--- src/rtl/bcd_timer_if.sv ---
// bcd_timer_if: control and status bundle for bcd_timer.
//   master drives : load, load_value, start, pause, up_down
//   slave drives  : count, tc, step, expired, running
// DIGITS must match the DIGITS of the attached bcd_timer.
interface bcd_timer_if #(
  parameter int unsigned DIGITS = 3
) ();

  logic                  load;
  logic [4*DIGITS-1:0]   load_value;
  logic                  start;
  logic                  pause;
  logic                  up_down;
  logic [4*DIGITS-1:0]   count;
  logic                  tc;
  logic                  step;
  logic                  expired;
  logic                  running;

  // Controller side.
  modport master (
    output load, load_value, start, pause, up_down,
    input  count, tc, step, expired, running
  );

  // Timer side.
  modport slave (
    input  load, load_value, start, pause, up_down,
    output count, tc, step, expired, running
  );

endinterface

--- src/rtl/bcd_timer.sv ---
// bcd_timer: multi-digit packed-BCD up/down timer with a prescaler.
//   clk        : single clock, rising edge
//   reset      : synchronous, active-high
//   tmr.load       (in)  : preset count from load_value (digits > 9 clamp to 9), go IDLE
//   tmr.load_value (in)  : packed BCD preset, digit 0 in bits [3:0]
//   tmr.start      (in)  : begin/resume counting from IDLE or PAUSE
//   tmr.pause      (in)  : suspend counting while in RUN
//   tmr.up_down    (in)  : 1 = count up, 0 = count down, sampled at each step
//   tmr.count      (out) : registered packed BCD value
//   tmr.tc         (out) : combinational, high when count is all zeros
//   tmr.step       (out) : one-cycle pulse with each newly stepped count
//   tmr.expired    (out) : one-cycle pulse on entry to DONE
//   tmr.running    (out) : high only in RUN
module bcd_timer #(
  parameter int unsigned DIGITS   = 3,
  parameter int unsigned TICK_DIV = 50_000_000,
  parameter bit          WRAP     = 1'b0
) (
  input  logic          clk,
  input  logic          reset,
  bcd_timer_if.slave    tmr
);

  localparam int unsigned W  = 4 * DIGITS;
  localparam int unsigned PW = (TICK_DIV > 1) ? $clog2(TICK_DIV) : 1;

  localparam logic [W-1:0]  NINES      = {DIGITS{4'h9}};
  localparam logic [PW-1:0] PRESC_LAST = PW'(TICK_DIV - 1);

  typedef enum logic [1:0] {
    IDLE  = 2'd0,
    RUN   = 2'd1,
    PAUSE = 2'd2,
    DONE  = 2'd3
  } state_t;

  state_t          state_q, state_d;
  logic [W-1:0]    count_q, count_d;
  logic [PW-1:0]   presc_q, presc_d;
  logic            step_q, step_d;
  logic            expired_q, expired_d;
  logic            running_q, running_d;

  logic [W-1:0]    terminal;
  logic [W-1:0]    stepped;
  logic            at_term;

  // Clamp every non-decimal digit of a preset to 9.
  function automatic logic [W-1:0] bcd_sat(input logic [W-1:0] v);
    logic [W-1:0] r;
    r = v;
    for (int i = 0; i < int'(DIGITS); i++) begin
      if (v[4*i +: 4] > 4'd9) begin
        r[4*i +: 4] = 4'd9;
      end
    end
    return r;
  endfunction

  // BCD decrement with borrow ripple; 0..0 rolls to 9..9.
  function automatic logic [W-1:0] bcd_dec(input logic [W-1:0] v);
    logic [W-1:0] r;
    logic         borrow;
    r      = v;
    borrow = 1'b1;
    for (int i = 0; i < int'(DIGITS); i++) begin
      if (borrow) begin
        if (r[4*i +: 4] == 4'd0) begin
          r[4*i +: 4] = 4'd9;
        end else begin
          r[4*i +: 4] = r[4*i +: 4] - 4'd1;
          borrow      = 1'b0;
        end
      end
    end
    return r;
  endfunction

  // BCD increment with carry ripple; 9..9 rolls to 0..0.
  function automatic logic [W-1:0] bcd_inc(input logic [W-1:0] v);
    logic [W-1:0] r;
    logic         carry;
    r     = v;
    carry = 1'b1;
    for (int i = 0; i < int'(DIGITS); i++) begin
      if (carry) begin
        if (r[4*i +: 4] == 4'd9) begin
          r[4*i +: 4] = 4'd0;
        end else begin
          r[4*i +: 4] = r[4*i +: 4] + 4'd1;
          carry       = 1'b0;
        end
      end
    end
    return r;
  endfunction

  // State, count, prescaler and output registers.
  always_ff @(posedge clk) begin
    if (reset) begin
      state_q   <= IDLE;
      count_q   <= '0;
      presc_q   <= '0;
      step_q    <= 1'b0;
      expired_q <= 1'b0;
      running_q <= 1'b0;
    end else begin
      state_q   <= state_d;
      count_q   <= count_d;
      presc_q   <= presc_d;
      step_q    <= step_d;
      expired_q <= expired_d;
      running_q <= running_d;
    end
  end

  // Next-state, next-count and pulse generation.
  always_comb begin
    state_d   = state_q;
    count_d   = count_q;
    presc_d   = presc_q;
    step_d    = 1'b0;
    expired_d = 1'b0;
    running_d = 1'b0;

    terminal = tmr.up_down ? NINES : '0;
    at_term  = (count_q == terminal);
    stepped  = tmr.up_down ? bcd_inc(count_q) : bcd_dec(count_q);

    if (tmr.load) begin
      count_d = bcd_sat(tmr.load_value);
      presc_d = '0;
      state_d = IDLE;
    end else begin
      case (state_q)
        // pause has no effect outside RUN, so it does not mask start here.
        IDLE, PAUSE: begin
          if (tmr.start) begin
            if (!WRAP && at_term) begin
              state_d   = DONE;
              expired_d = 1'b1;
            end else begin
              state_d = RUN;
            end
          end
        end

        RUN: begin
          if (tmr.pause) begin
            state_d = PAUSE;
          end else if (presc_q == PRESC_LAST) begin
            presc_d = '0;
            // Direction flipped onto an already-terminal count: stop rather than roll over.
            if (!WRAP && at_term) begin
              state_d   = DONE;
              expired_d = 1'b1;
            end else begin
              count_d = stepped;
              step_d  = 1'b1;
              if (!WRAP && (stepped == terminal)) begin
                state_d   = DONE;
                expired_d = 1'b1;
              end
            end
          end else begin
            presc_d = presc_q + PW'(1);
          end
        end

        DONE: begin
          state_d = DONE;
        end

        default: begin
          state_d = IDLE;
        end
      endcase
    end

    running_d = (state_d == RUN);
  end

  assign tmr.count   = count_q;
  assign tmr.tc      = (count_q == '0);
  assign tmr.step    = step_q;
  assign tmr.expired = expired_q;
  assign tmr.running = running_q;

endmodule

--- src/flat_wrapper.sv ---
// flat-port wrapper written by rule: the top's interface ports become plain ports
module bcd_timer_flat 
#(
  parameter int unsigned DIGITS   = 3,
  parameter int unsigned TICK_DIV = 50_000_000,
  parameter bit          WRAP     = 1'b0
)
  (clk, reset, tmr_load, tmr_load_value, tmr_start, tmr_pause, tmr_up_down, tmr_count, tmr_tc, tmr_step, tmr_expired, tmr_running);
  bcd_timer_if #(.DIGITS(DIGITS)) tmr_i ();
  input  logic clk;
  input  logic reset;
  input wire logic [$bits(tmr_i.load)-1:0] tmr_load;
  input wire logic [$bits(tmr_i.load_value)-1:0] tmr_load_value;
  input wire logic [$bits(tmr_i.start)-1:0] tmr_start;
  input wire logic [$bits(tmr_i.pause)-1:0] tmr_pause;
  input wire logic [$bits(tmr_i.up_down)-1:0] tmr_up_down;
  output wire logic [$bits(tmr_i.count)-1:0] tmr_count;
  output wire logic [$bits(tmr_i.tc)-1:0] tmr_tc;
  output wire logic [$bits(tmr_i.step)-1:0] tmr_step;
  output wire logic [$bits(tmr_i.expired)-1:0] tmr_expired;
  output wire logic [$bits(tmr_i.running)-1:0] tmr_running;
  assign tmr_i.load = tmr_load;
  assign tmr_i.load_value = tmr_load_value;
  assign tmr_i.start = tmr_start;
  assign tmr_i.pause = tmr_pause;
  assign tmr_i.up_down = tmr_up_down;
  assign tmr_count = tmr_i.count;
  assign tmr_tc = tmr_i.tc;
  assign tmr_step = tmr_i.step;
  assign tmr_expired = tmr_i.expired;
  assign tmr_running = tmr_i.running;
  bcd_timer #(.DIGITS(DIGITS), .TICK_DIV(TICK_DIV), .WRAP(WRAP)) u_core (.clk(clk), .reset(reset), .tmr(tmr_i));
endmodule
--- config.mk ---
export PLATFORM = ihp-sg13g2
export DESIGN_NAME = bcd_timer_flat
export DESIGN_NICKNAME = d
export VERILOG_FILES = /design/src/rtl/bcd_timer_if.sv /design/src/rtl/bcd_timer.sv /design/src/flat_wrapper.sv
export SDC_FILE = /design/constraint.sdc
export NUM_CORES = 1
export LEC_CHECK = 0
export BUFFER_PORTS_ARGS = -buffer_cell sg13g2_buf_2
export CAP_MARGIN = 20
export CORE_MARGIN = 22
export CORE_UTILIZATION = 40
export DETAILED_ROUTE_END_ITERATION = 12
export PLACE_DENSITY = 0.65
export SLEW_MARGIN = 20
export SYNTH_ARGS = -nofsm -noshare
export SYNTH_HDL_FRONTEND = slang
export SYNTH_SLANG_ARGS = --single-unit
--- constraint.sdc ---
create_clock -name clk -period 1.72 [get_ports clk]
set_clock_uncertainty 0.05 [all_clocks]
set_input_delay 0.516 -clock clk [delete_from_list [all_inputs] [get_ports clk]]
set_output_delay 0.516 -clock clk [all_outputs]
set_load 0.01 [all_outputs]
# Word-level counts from Yosys, hierarchy flattened
# Index checks and enable logic that the tools add are counted.
# word_totals
out_inout_bits	16
ff_bits	43
wordCells	86
inputBits	18
# op_classes
n_lt_le_gt_ge	3
n_bitwise	3
add_sub_neg	7
muxes	43
n_reduce_logical	12
eq_ne	12
# ops
cell	n
two-way mux 12 bit	7
two-way mux 4 bit	13
adder 26 x 1 -> 26 bit, second input constant	1
equality test 26 bit, second input constant	1
two-way mux 26 bit	1
equality test 12 bit	2
two-way mux 2 bit	7
two-way mux 1 bit	13
adder 4 x 1 -> 4 bit, second input constant	3
equality test 4 bit, second input constant	3
> comparator 4 bit, second input constant	3
logical NOT 12 bit	1
logical NOT 4 bit	3
subtractor 4 x 1 -> 4 bit, second input constant	3
one-hot mux 2 bit (3 select lines)	1
OR reduction 5 bit	1
equality test 2 x 1 -> 1 bit, second input constant	2
equality test 2 bit, second input constant	2
!= test 2 bit, second input constant	2
AND reduction 4 bit	1
nonzero test 2 bit	2
OR reduction 2 bit	2
NOT 1 bit	3
logical NOT 2 bit	1
other kinds (2)	2

# Longest topological paths before layout
# Gate-level depths: netlist of run 1.
# depth
depth_word	13
depth_mapped	10

# Worst setup path before layout of run 1
# No wires, ideal clock.
# synth_timing
path_type	in2reg
start	input tmr_pause
end	register u_core.count_q[3], in the netlist u_core.tmr.count[3]
setup_time_ps	123
cell_stages	7
slack_ps	-44
t_arrival_ps	1591
n_path_buf	1
required_ps	1547
path_cell_list	nor2_1 -> nand2_1 -> or4_1 -> buf_8 -> or4_1 -> a221oi_1 -> nor3_1
# synth_via
elab_chain_cells	2
# synth_lines
item	line	text
start: declaration	flat_wrapper.sv:15	input wire logic [$bits(tmr_i.pause)-1:0] tmr_pause;
!= test 2 bit (no source line)	--	
AND reduction 4 bit (no source line)	--	
end signal: assignment	bcd_timer.sv:109	count_q <= count_d;
end: declaration	bcd_timer.sv:38	logic [W-1:0] count_q, count_d;
# Every way passes these cells.
# A chain may end at the register's enable or synchronous reset.

# Final worst setup path of run 1
# layout_timing
start	register u_core.count_q[0], in the netlist u_core.tmr.count[0]
end	output tmr_tc
# layout_via
elab_chain_cells	1
# layout_lines
item	line	text
logical NOT 12 bit	bcd_timer.sv:184	assign tmr.tc = (count_q == '0);
end: declaration	flat_wrapper.sv:18	output wire logic [$bits(tmr_i.tc)-1:0] tmr_tc;
# Every way passes these cells.

==> summary.txt, run 1 <==
Synthesis
  • Library cells used by synthesis: 36
  • Average size of a mapped cell: about 15 sq um
  • Seq/Total Area, Yosys: approximately 40%
  • Ys Warns: 1
  • Post-Syn Area: around 5300 sq um
  • Syn Inst Count: 360
  • Main synth FF type: dfrbpq_1
  • Synthesis-stage register bit count: between 40 and 50

Timing
  • Unrepaired setup endpoints after global routing: yes
  • Hold slack: about 250 ps
  • Part of the cycle the worst path needs: 98.8%
  • Final critical-path required period: 1700 ps
  • Fmax: around 600 MHz
  • Hold Vio Cnt, Final: 0
  • Worst Tran Pin Value: approximately 260 ps
  • Fin. max-slew vios: 0
  • Max-fanout violation count: 0
  • PnR worst setup slack: about 20 ps
  • Final setup fails: 0
  • Max_slew headroom: between 80% and 90%

Clocking
  • CTS tree: done
  • Max Root-Sink Buffers: 2
  • Cts hold-fix bufs: 0
  • Number of CTS-inserted buffers: 9
  • CTS H-tree depth: 3
  • Clk root buf: buf_4
  • Worst-path clk slew: 50 ps
  • Clock sink count: 43
  • Worst-Skew Late Latency: roughly 230 ps

Final layout
  • ANT cells: 0
  • Post-Layout Inst Area: 6370 sq um
  • Fin nets: between 500 and 600
  • Share of layout cells above drive strength 1: 15.1%
  • FILL cells: 782
  • Area growth, synth to finish: 20.6%

Placement
  • GPL Wtd Cong: roughly 0.5
  • Worst slack, placed: -88.6 ps
  • Number of port buffers: 33
  • Final HPWL DP: around 8.5 mm
  • Post-DP Area: 6080 sq um

GRT
  • Total global-route track usage: slightly below 6%
  • Largest net degree at the start of global routing: 9
  • Congestion Overflow GR: 0
  • Initial antenna violation count: 0
  • Vias in the first global route: ~2900
  • First-pass GRT wire length: 17.6 mm

Power
  • NetSw: 403 uW
  • Power per cell area: ~330 nW/um^2
  • VDD IR max: 4.48 mV
  • Internal: ~1.7 mW
  • Reg power frac: between 60% and 70%
  • Logic gate share of total power: between 10% and 20%
  • LEAKAGE: between 400 and 500 nW
  • Clock network power share: a little over a fifth
  • Sw Share: slightly below 20%

Critical path
  • Register-to-register setup slack: roughly 90 ps
  • Crit-path max FO: 4
  • Setup CP Type: reg2out
  • CP endpoint kind: primary output
  • Worst endpoint required time: between 1000 and 1500 ps
  • Critical Path AT: around 1100 ps
  • Worst setup SP type: flip-flop

Route
  • DR iter-0 viols: 152
  • Post-DR vias/cell: just over 6
  • Total Wirelength: between 10 and 15 mm
  • Metal3 routed WL: about 4.6 mm
  • Wl on Metal2: roughly 5.9 mm
  • Drt drc: 0
  • Via Count: about 3000
  • First-pass DRT Iterations: 4
  • Metal4 WL: roughly 480 um
  • WL/cell: 22.4 um
  • ANT nets after route: 0

Flow run
  • Max Cap Viol: 0

Floorplanning
  • Row count: 30
  • Core Area: 13000 sq um
  • Die Span Y: between 150 and 200 um
  • DIE WIDTH: around 160 um
  • Top Ports: 34
  • Starting Density: 40.6%
  • Die Footprint: about 25000 sq um
  • Tap Count: 0

Outcome
  • Outcome: completed

Worst hold path
  • Hold WC Path Type: reg2reg
[cell families (layout without fill, tap and decap cells)]
| kind of cell | Yosys count | count (layout) | synth area share [%] |
|---|---|---|---|
| AOI/OAI and AO/OA | 64 | 64 | 12.5 |
| muxes | 3 | 3 | 1.07 |
| DFF | 43 | 43 | 39.9 |
| other | 1 | 43 | 0.137 |
| xor gates and xnor gates | 28 | 28 | 7.70 |
| and+or+nand+nor | 187 | 187 | 33.0 |
| buffers and inverters | 34 | 122 | 5.74 |
[through the flow]
step                std cells  util, %  setup TNS (ps)  power, mW
floorplan                 402        -               0       1.54
global placement          467     46.7            -233       1.63
detailed placement        467     46.7            -223       1.63
CTS                       483     48.2               0       2.08
global route              490     48.9           -74.6       2.16
finish                    490     48.9               0       2.08
[worst max-delay path, stage by stage (launching register included)]
cell	delay [ps]
dfrbpq_2	210
nor4_2	180
buf_2	130
nand4_1	140
nor2_1	120
buf_2	120
[cell usage after synthesis, drive strengths merged (4+ instances only)]
master	number	area, sq um
and2	10	90.7
nand2b	10	90.7
nor3	20	189
and4	7	102
o21ai	23	209
and3	5	63.5
nor4	15	185
a21oi	24	223
nand2	26	189
a221oi	9	131
or4	4	59.9
xor2	17	247
a21o	5	63.5
inv	13	70.8
buf	21	232
nand3	15	136
dfrbpq	43	2110
xnor2	11	160
nor2b	7	63.5
or2	5	47.2
nand4	13	142
nor2	46	334
[per-layer routing]
metal   track usage, %  share of wire [%]
Metal3            8.76                 42
Metal2            15.7                 53
Metal5               0                  0
Metal4               0                4.4
[placed cells by master (no fill, tap or decap), drive strengths merged, types with 15 or more instances in the layout]
cell type / n
a21oi: 24
buf: 104
dfrbpq: 43
inv: 18
nand2: 26
nand3: 15
nor2: 46
nor3: 20
nor4: 15
o21ai: 23
tiehi: 43
xor2: 17
[power by group through the flow]
stage | sequential, mW | combinational [mW] | clock [mW]
floorplan | 1.40 | 0.141 | 0
global placement | 1.40 | 0.223 | 0
detailed placement | 1.40 | 0.223 | 0
CTS | 1.39 | 0.229 | 0.467
global route | 1.39 | 0.267 | 0.507
finish | 1.39 | 0.242 | 0.445
[path summary, 6_finish.rpt]
path                       start                  end  cells past startpoint
max          u_core.tmr.count[0]               tmr_tc                      5
min reg2reg    u_core.presc_q[6]    u_core.presc_q[6]                      2
max reg2reg   u_core.presc_q[14]  u_core.tmr.count[6]                     11
min            u_core.presc_q[6]    u_core.presc_q[6]                      2
[timing repair]
| action | in CTS | in global routing |
|---|---|---|
| gates resized for setup | 5 | 14 |
| setup buffers | 2 | 7 |
| setup endpoints to repair | 1 | 13 |
| pin swaps | 1 | 7 |
[registers in the layout, summed over array words and instances (netlist names)]
signal,count
u_core.presc_q,26
u_core.tmr.count,12
u_core.tmr.step,1
u_core.tmr.running,1
u_core.state_q,2
u_core.tmr.expired,1
[cell type report]
class	count	area (sq um)	share of cell area, %
Sequential cell	43	2120	33.3
Tie cell	43	312	4.90
Multi-Input combinational cell	282	2910	45.7
Clock buffer	9	131	2.05
Timing Repair Buffer	95	800	12.6
Inverter	13	70.8	1.11
Clock inverter	5	27.2	0.427
No activity file was read; power rests on OpenSTA's default activity.
==> run 2, diff against run 1 <==
--- a/config.mk
+++ b/config.mk
@@ -8,9 +8,9 @@
 export BUFFER_PORTS_ARGS = -buffer_cell sg13g2_buf_2
 export CAP_MARGIN = 20
 export CORE_MARGIN = 22
-export CORE_UTILIZATION = 40
+export CORE_UTILIZATION = 54
 export DETAILED_ROUTE_END_ITERATION = 12
-export PLACE_DENSITY = 0.65
+export PLACE_DENSITY = 0.82
 export SLEW_MARGIN = 20
 export SYNTH_ARGS = -nofsm -noshare
 export SYNTH_HDL_FRONTEND = slang
==> run 2 against run 1 <==
First-iteration DRC count grew 42%. Clock-buffer cell count unchanged. Sequential share of layout area about the same. Global-route usage is 1.1 points higher. Clock power decreased by 3%. Sequential cell count did not move. Critical path depth unchanged. Non-clock buffer count up 3. Critical path type unchanged. Critical endpoint unchanged.
==> summary.txt, run 2 (synthesized netlist as in run 1, its figures left out) <==
Route
  • ANT nets after route: 0
  • Total Wirelength: between 10 and 15 mm
  • Via Count: ~2900
  • WL/cell: between 20 and 25 um
  • DR iter-0 viols: approximately 220
  • Drt drc: 0
  • Post-DR vias/cell: ~6
  • First-pass DRT Iterations: 5

Power
  • VDD IR max: about 2.6 mV
  • Sw Share: between 10% and 20%
  • Clock network power share: 20.9%
  • LEAKAGE: about 210 nW
  • NetSw: 385 uW
  • Reg power frac: 67.5%
  • Internal: about 1.7 mW
  • Final Power: 2.06 mW
  • Logic gate share of total power: between 10% and 20%
  • Power per cell area: between 300 and 400 nW/um^2

Worst hold path
  • Hold path depth: 2
  • Hold WC Path Type: reg2reg
  • Worst hold start: u_core.presc_q[6]
  • Worst Hold End: u_core.presc_q[6]

GRT
  • Congestion Overflow GR: 0
  • Vias in the first global route: between 2000 and 3000
  • Largest net degree at the start of global routing: 9
  • Initial antenna violation count: 0
  • Total global-route track usage: under 10%
  • First-pass GRT wire length: between 15 and 20 mm

Final layout
  • ANT cells: 0
  • Max reg flops: 26
  • Commonest non-fill, non-tap cell in the layout: buf_1
  • Fin util: between 60 and 70%
  • Share of layout cells above drive strength 1: 13.0%
  • Fin cells: ~490
  • Largest reg by FF count: u_core.presc_q
  • Area growth, synth to finish: 20.5%
  • Fin nets: roughly 500
  • Commonest non-fill, non-tap cells in the layout: buf_1, nor2_1, tiehi

Critical path
  • Worst endpoint required time: ~1200 ps
  • Crit-path max FO: 5
  • Worst R2R Path Depth: 7
  • Launching point of the worst reg2reg path: u_core.presc_q[14]
  • Worst setup SP type: flip-flop
  • Critical Path AT: between 1000 and 1500 ps
  • Reg2reg end: u_core.tmr.count[3]
  • Setup CP Type: reg2out
  • Register-to-register setup slack: ~100 ps
  • CP endpoint kind: primary output

Floorplanning
  • DIE WIDTH: about 140 um
  • Tap Count: 0
  • Top Ports: 34
  • Die Span Y: between 100 and 150 um
  • Die Footprint: 20400 sq um
  • Starting Density: 56.8%
  • Core Area: between 9000 and 10000 sq um
  • Row count: 25

Timing
  • Unrepaired setup endpoints after global routing: yes
  • Final TNS setup: 0 ps
  • Final setup fails: 0
  • Fin. max-slew vios: 0
  • Max-fanout violation count: 0
  • PnR worst setup slack: 91.6 ps
  • Hold Vio Cnt, Final: 0
  • Fmax: just over 600 MHz
  • Part of the cycle the worst path needs: 94.7%
  • Final critical-path required period: 1630 ps
  • Worst Tran Pin Value: about 270 ps
  • Max_slew headroom: between 80 and 90%

Placement
  • Final HPWL DP: between 8 and 9 mm
  • Worst slack, placed: -28.6 ps
  • Number of port buffers: 33
  • Placed Cells: 466
  • GPL Wtd Cong: ~0.5

Flow run
  • Max Cap Viol: 0

Clocking
  • Worst-Skew Late Latency: around 230 ps
  • Clk root buf: buf_4
  • Number of CTS-inserted buffers: 9
  • Clock sink count: between 40 and 50
  • Worst-path clk slew: 50 ps
  • CTS H-tree depth: 3
  • CTS tree: done
  • Max Root-Sink Buffers: 2

Outcome
  • Outcome: completed
==> run 2: changes by cell type in the layout (fill, tap and decap cells not counted), sizes merged <==
cell	previous run	this run
buf	104	107
==> run 2: layout make-up <==
cell class | count | area, sq um
Inverter | 13 | 70.8
Tie cell | 43 | 312
Sequential cell | 43 | 2120
Clock buffer | 9 | 131
Timing Repair Buffer | 98 | 811
Multi-Input combinational cell | 282 | 2900
Clock inverter | 5 | 27.2
Fill cell | 469 | 2940
==> run 2: critical path: stages, from the launching register on <==
cell and delay [ps]:
dfrbpq_2 210, nor4_2 150, buf_2 120, nand4_1 150
nor2_1 100, buf_2 110
==> run 2: how the worst max path moves through the flow <==
stage | startpoint | to | slack (ps) | depth (start not counted)
6_report | u_core.tmr.count[3] | tmr_tc | 90 | 5
5_1_grt | u_core.tmr.count[3] | tmr_tc | -30 | 5
4_1_cts | u_core.tmr.count[3] | tmr_tc | 9 | 5
3_5_place_dp | tmr_up_down | u_core.tmr.expired | -30 | 10
3_3_place_gp | tmr_up_down | u_core.tmr.expired | 5 | 10
2_1_floorplan | tmr_up_down | u_core.tmr.count[3] | 50 | 8
==> run 2: power by group through the flow <==
stage          Sequential (mW)  Combinational (mW)  Clock [mW]
2_1_floorplan             1.40               0.141           0
3_3_place_gp              1.40               0.216           0
3_5_place_dp              1.40               0.220           0
4_1_cts                   1.39               0.225       0.447
5_1_grt                   1.39               0.264       0.485
6_report                  1.39               0.240       0.430
==> run 2: metal layers <==
layer / wire (um) / part of all wire [%] / track usage (%) / vias to the layer above
Metal5: 2 / 0.019 / 0 / -
Metal4: 740 / 7.0 / 0.258 / 2
Metal3: 4260 / 40 / 10.5 / 130
Metal2: 5520 / 52 / 18.5 / 1266
Metal1: - / - / - / 1530
==> run 2: metrics by stage <==
step	hold slack, ps	instance area (sq um)
CTS	275	6250
global route	298	6360
detailed placement	261	6070
floorplan	215	5590
finish	268	6360
global placement	231	6070
==> run 2: timing repair <==
item                                   in CTS  in global routing
setup buffers                               1                 12
hold buffers                                0                  0
resized for setup                           5                  5
setup endpoints to repair                   1                  5
pin swaps                                   2                  6
endpoints found under the hold margin       0                  0
==> run 3, diff against run 2 <==
--- a/config.mk
+++ b/config.mk
@@ -5,12 +5,13 @@
 export SDC_FILE = /design/constraint.sdc
 export NUM_CORES = 1
 export LEC_CHECK = 0
-export BUFFER_PORTS_ARGS = -buffer_cell sg13g2_buf_2
 export CAP_MARGIN = 20
 export CORE_MARGIN = 22
-export CORE_UTILIZATION = 54
+export CORE_UTILIZATION = 46
 export DETAILED_ROUTE_END_ITERATION = 12
-export PLACE_DENSITY = 0.82
+export DONT_BUFFER_PORTS = 1
+export MAX_ROUTING_LAYER = Metal4
+export PLACE_DENSITY = 0.69
 export SLEW_MARGIN = 20
 export SYNTH_ARGS = -nofsm -noshare
 export SYNTH_HDL_FRONTEND = slang
==> run 3 against run 2 <==
Die area grew 12%. Design area shrank 7.3%. Clock power is essentially flat. Hold slack gained 0.96 ps. Sequential share of layout area grew 2.5 points. Register-to-register slack is essentially flat.
==> summary.txt, run 3 (synthesized netlist as in run 1, its figures left out) <==
Outcome
  • Outcome: completed

Placement
  • Number of port buffers: 0
  • Worst slack, placed: approximately 64 ps
  • Final HPWL DP: around 8.2 mm
  • Post-DP Area: between 5000 and 6000 sq um
  • GPL Wtd Cong: 0.572

Critical path
  • Worst R2R Path Depth: 10
  • Worst endpoint required time: about 1200 ps
  • Crit-path max FO: 4
  • Launching point of the worst reg2reg path: u_core.tmr.count[3]
  • Setup CP Type: reg2out
  • Reg2reg end: u_core.tmr.count[4]
  • Worst setup SP type: flip-flop
  • Critical Path AT: about 1100 ps
  • Register-to-register setup slack: between 100 and 150 ps
  • Setup crit start: u_core.tmr.count[3]
  • CP endpoint kind: primary output

Clocking
  • CTS tree: done
  • Number of CTS-inserted buffers: 9
  • Worst-Skew Late Latency: 230 ps
  • Clk root buf: buf_4
  • Max Root-Sink Buffers: 2
  • Cts hold-fix bufs: 0
  • Clock sink count: 43
  • Worst-path clk slew: around 50 ps
  • CTS H-tree depth: 3

GRT
  • Largest net degree at the start of global routing: 22
  • Vias in the first global route: 2599
  • First-pass GRT wire length: around 16 mm
  • Initial antenna violation count: 0
  • Congestion Overflow GR: 0
  • Total global-route track usage: 8.80%

Final layout
  • Fin nets: about 450
  • Largest reg by FF count: u_core.presc_q
  • Commonest non-fill, non-tap cells in the layout: nor2_1, tiehi, dfrbpq_1
  • Post-Layout Inst Area: 5900 sq um
  • Share of layout cells above drive strength 1: 7.99%
  • ANT cells: 0
  • Max reg flops: 26
  • Area growth, synth to finish: 11.8%

Route
  • Drt drc: 0
  • Post-DR vias/cell: ~6.3
  • Metal4 WL: between 400 and 500 um
  • Total Wirelength: around 10 mm
  • DR iter-0 viols: about 190
  • Wl on Metal2: between 5 and 6 mm
  • Metal3 routed WL: around 4 mm
  • WL/cell: 23.5 um
  • First-pass DRT Iterations: 4
  • Via Count: 2746
  • ANT nets after route: 0

Timing
  • PnR worst setup slack: between 90 and 100 ps
  • Part of the cycle the worst path needs: ~94%
  • Worst Tran Pin Value: between 200 and 300 ps
  • Max-fanout violation count: 0
  • Final critical-path required period: between 1500 and 2000 ps
  • Hold slack: around 270 ps
  • Max_slew headroom: 88.9%
  • Fmax: 616 MHz
  • Final setup fails: 0
  • Fin. max-slew vios: 0
  • Final TNS setup: 0 ps
  • Hold Vio Cnt, Final: 0

Floorplanning
  • Tap Count: 0
  • Starting Density: 46.6%
  • DIE WIDTH: ~150 um
  • Die Span Y: 151 um
  • Die Footprint: between 20000 and 25000 sq um
  • Core Area: roughly 11000 sq um
  • Row count: 28
  • Top Ports: 34

Worst hold path
  • Worst hold start: u_core.presc_q[6]
  • Hold path depth: 2
  • Hold WC Path Type: reg2reg
  • Worst Hold End: u_core.presc_q[6]

Flow run
  • Max Cap Viol: 0

Power
  • Power per cell area: roughly 340 nW/um^2
  • LEAKAGE: 352 nW
  • VDD IR max: 3.91 mV
==> run 3: cell type report <==
class                           count  area [sq um]
Sequential cell                    43          2110
Multi-Input combinational cell    282          2900
Timing Repair Buffer               43           345
Tie cell                           43           312
Clock inverter                      5          27.2
Clock buffer                        9           131
Fill cell                         685          5430
Inverter                           13          70.8
==> run 3: worst max-delay path by stage <==
stage,endpoint,cells after the start
floorplan,u_core.tmr.count[3],8
global placement,u_core.tmr.expired,7
detailed placement,u_core.tmr.expired,7
CTS,tmr_tc,4
global route,u_core.tmr.count[4],10
finish,tmr_tc,4
==> run 3: per-layer routing <==
metal	track usage, %	vias to the layer above	share of wire [%]
Metal4	0.0416	0	4.4
Metal5	-	-	0
Metal1	-	1417	-
Metal2	17.6	1234	57
Metal3	8.76	95	39
==> run 3: where the power goes <==
group | switching [mW] | total [mW] | internal, mW
registers | 0.0129 | 1.38 | 1.37
logic | 0.122 | 0.192 | 0.0708
clock network | 0.226 | 0.427 | 0.201
==> run 3: critical path, stage by stage, from the launching register on <==
cell	delay, ps
dfrbpq_2	210
nor4_2	190
buf_2	130
nand4_1	150
nor2_2	140
==> run 3: stage by stage <==
step / power [mW] / cells / utilization [%]
after floorplan: 1.54 / 402 / -
after global placement: 1.58 / 419 / 49.9
after detailed placement: 1.58 / 419 / 49.9
after CTS: 2.01 / 433 / 51.4
after global routing: 2.08 / 438 / 52.1
final: 2.00 / 438 / 52.1
==> run 3: what timing repair did <==
action,4_1_cts,5_1_grt
cloned,0,0
endpoints found under the hold margin,0,0
resized for setup,1,12
setup buffers,0,5
pin swaps,0,7
setup endpoints to repair,1,11
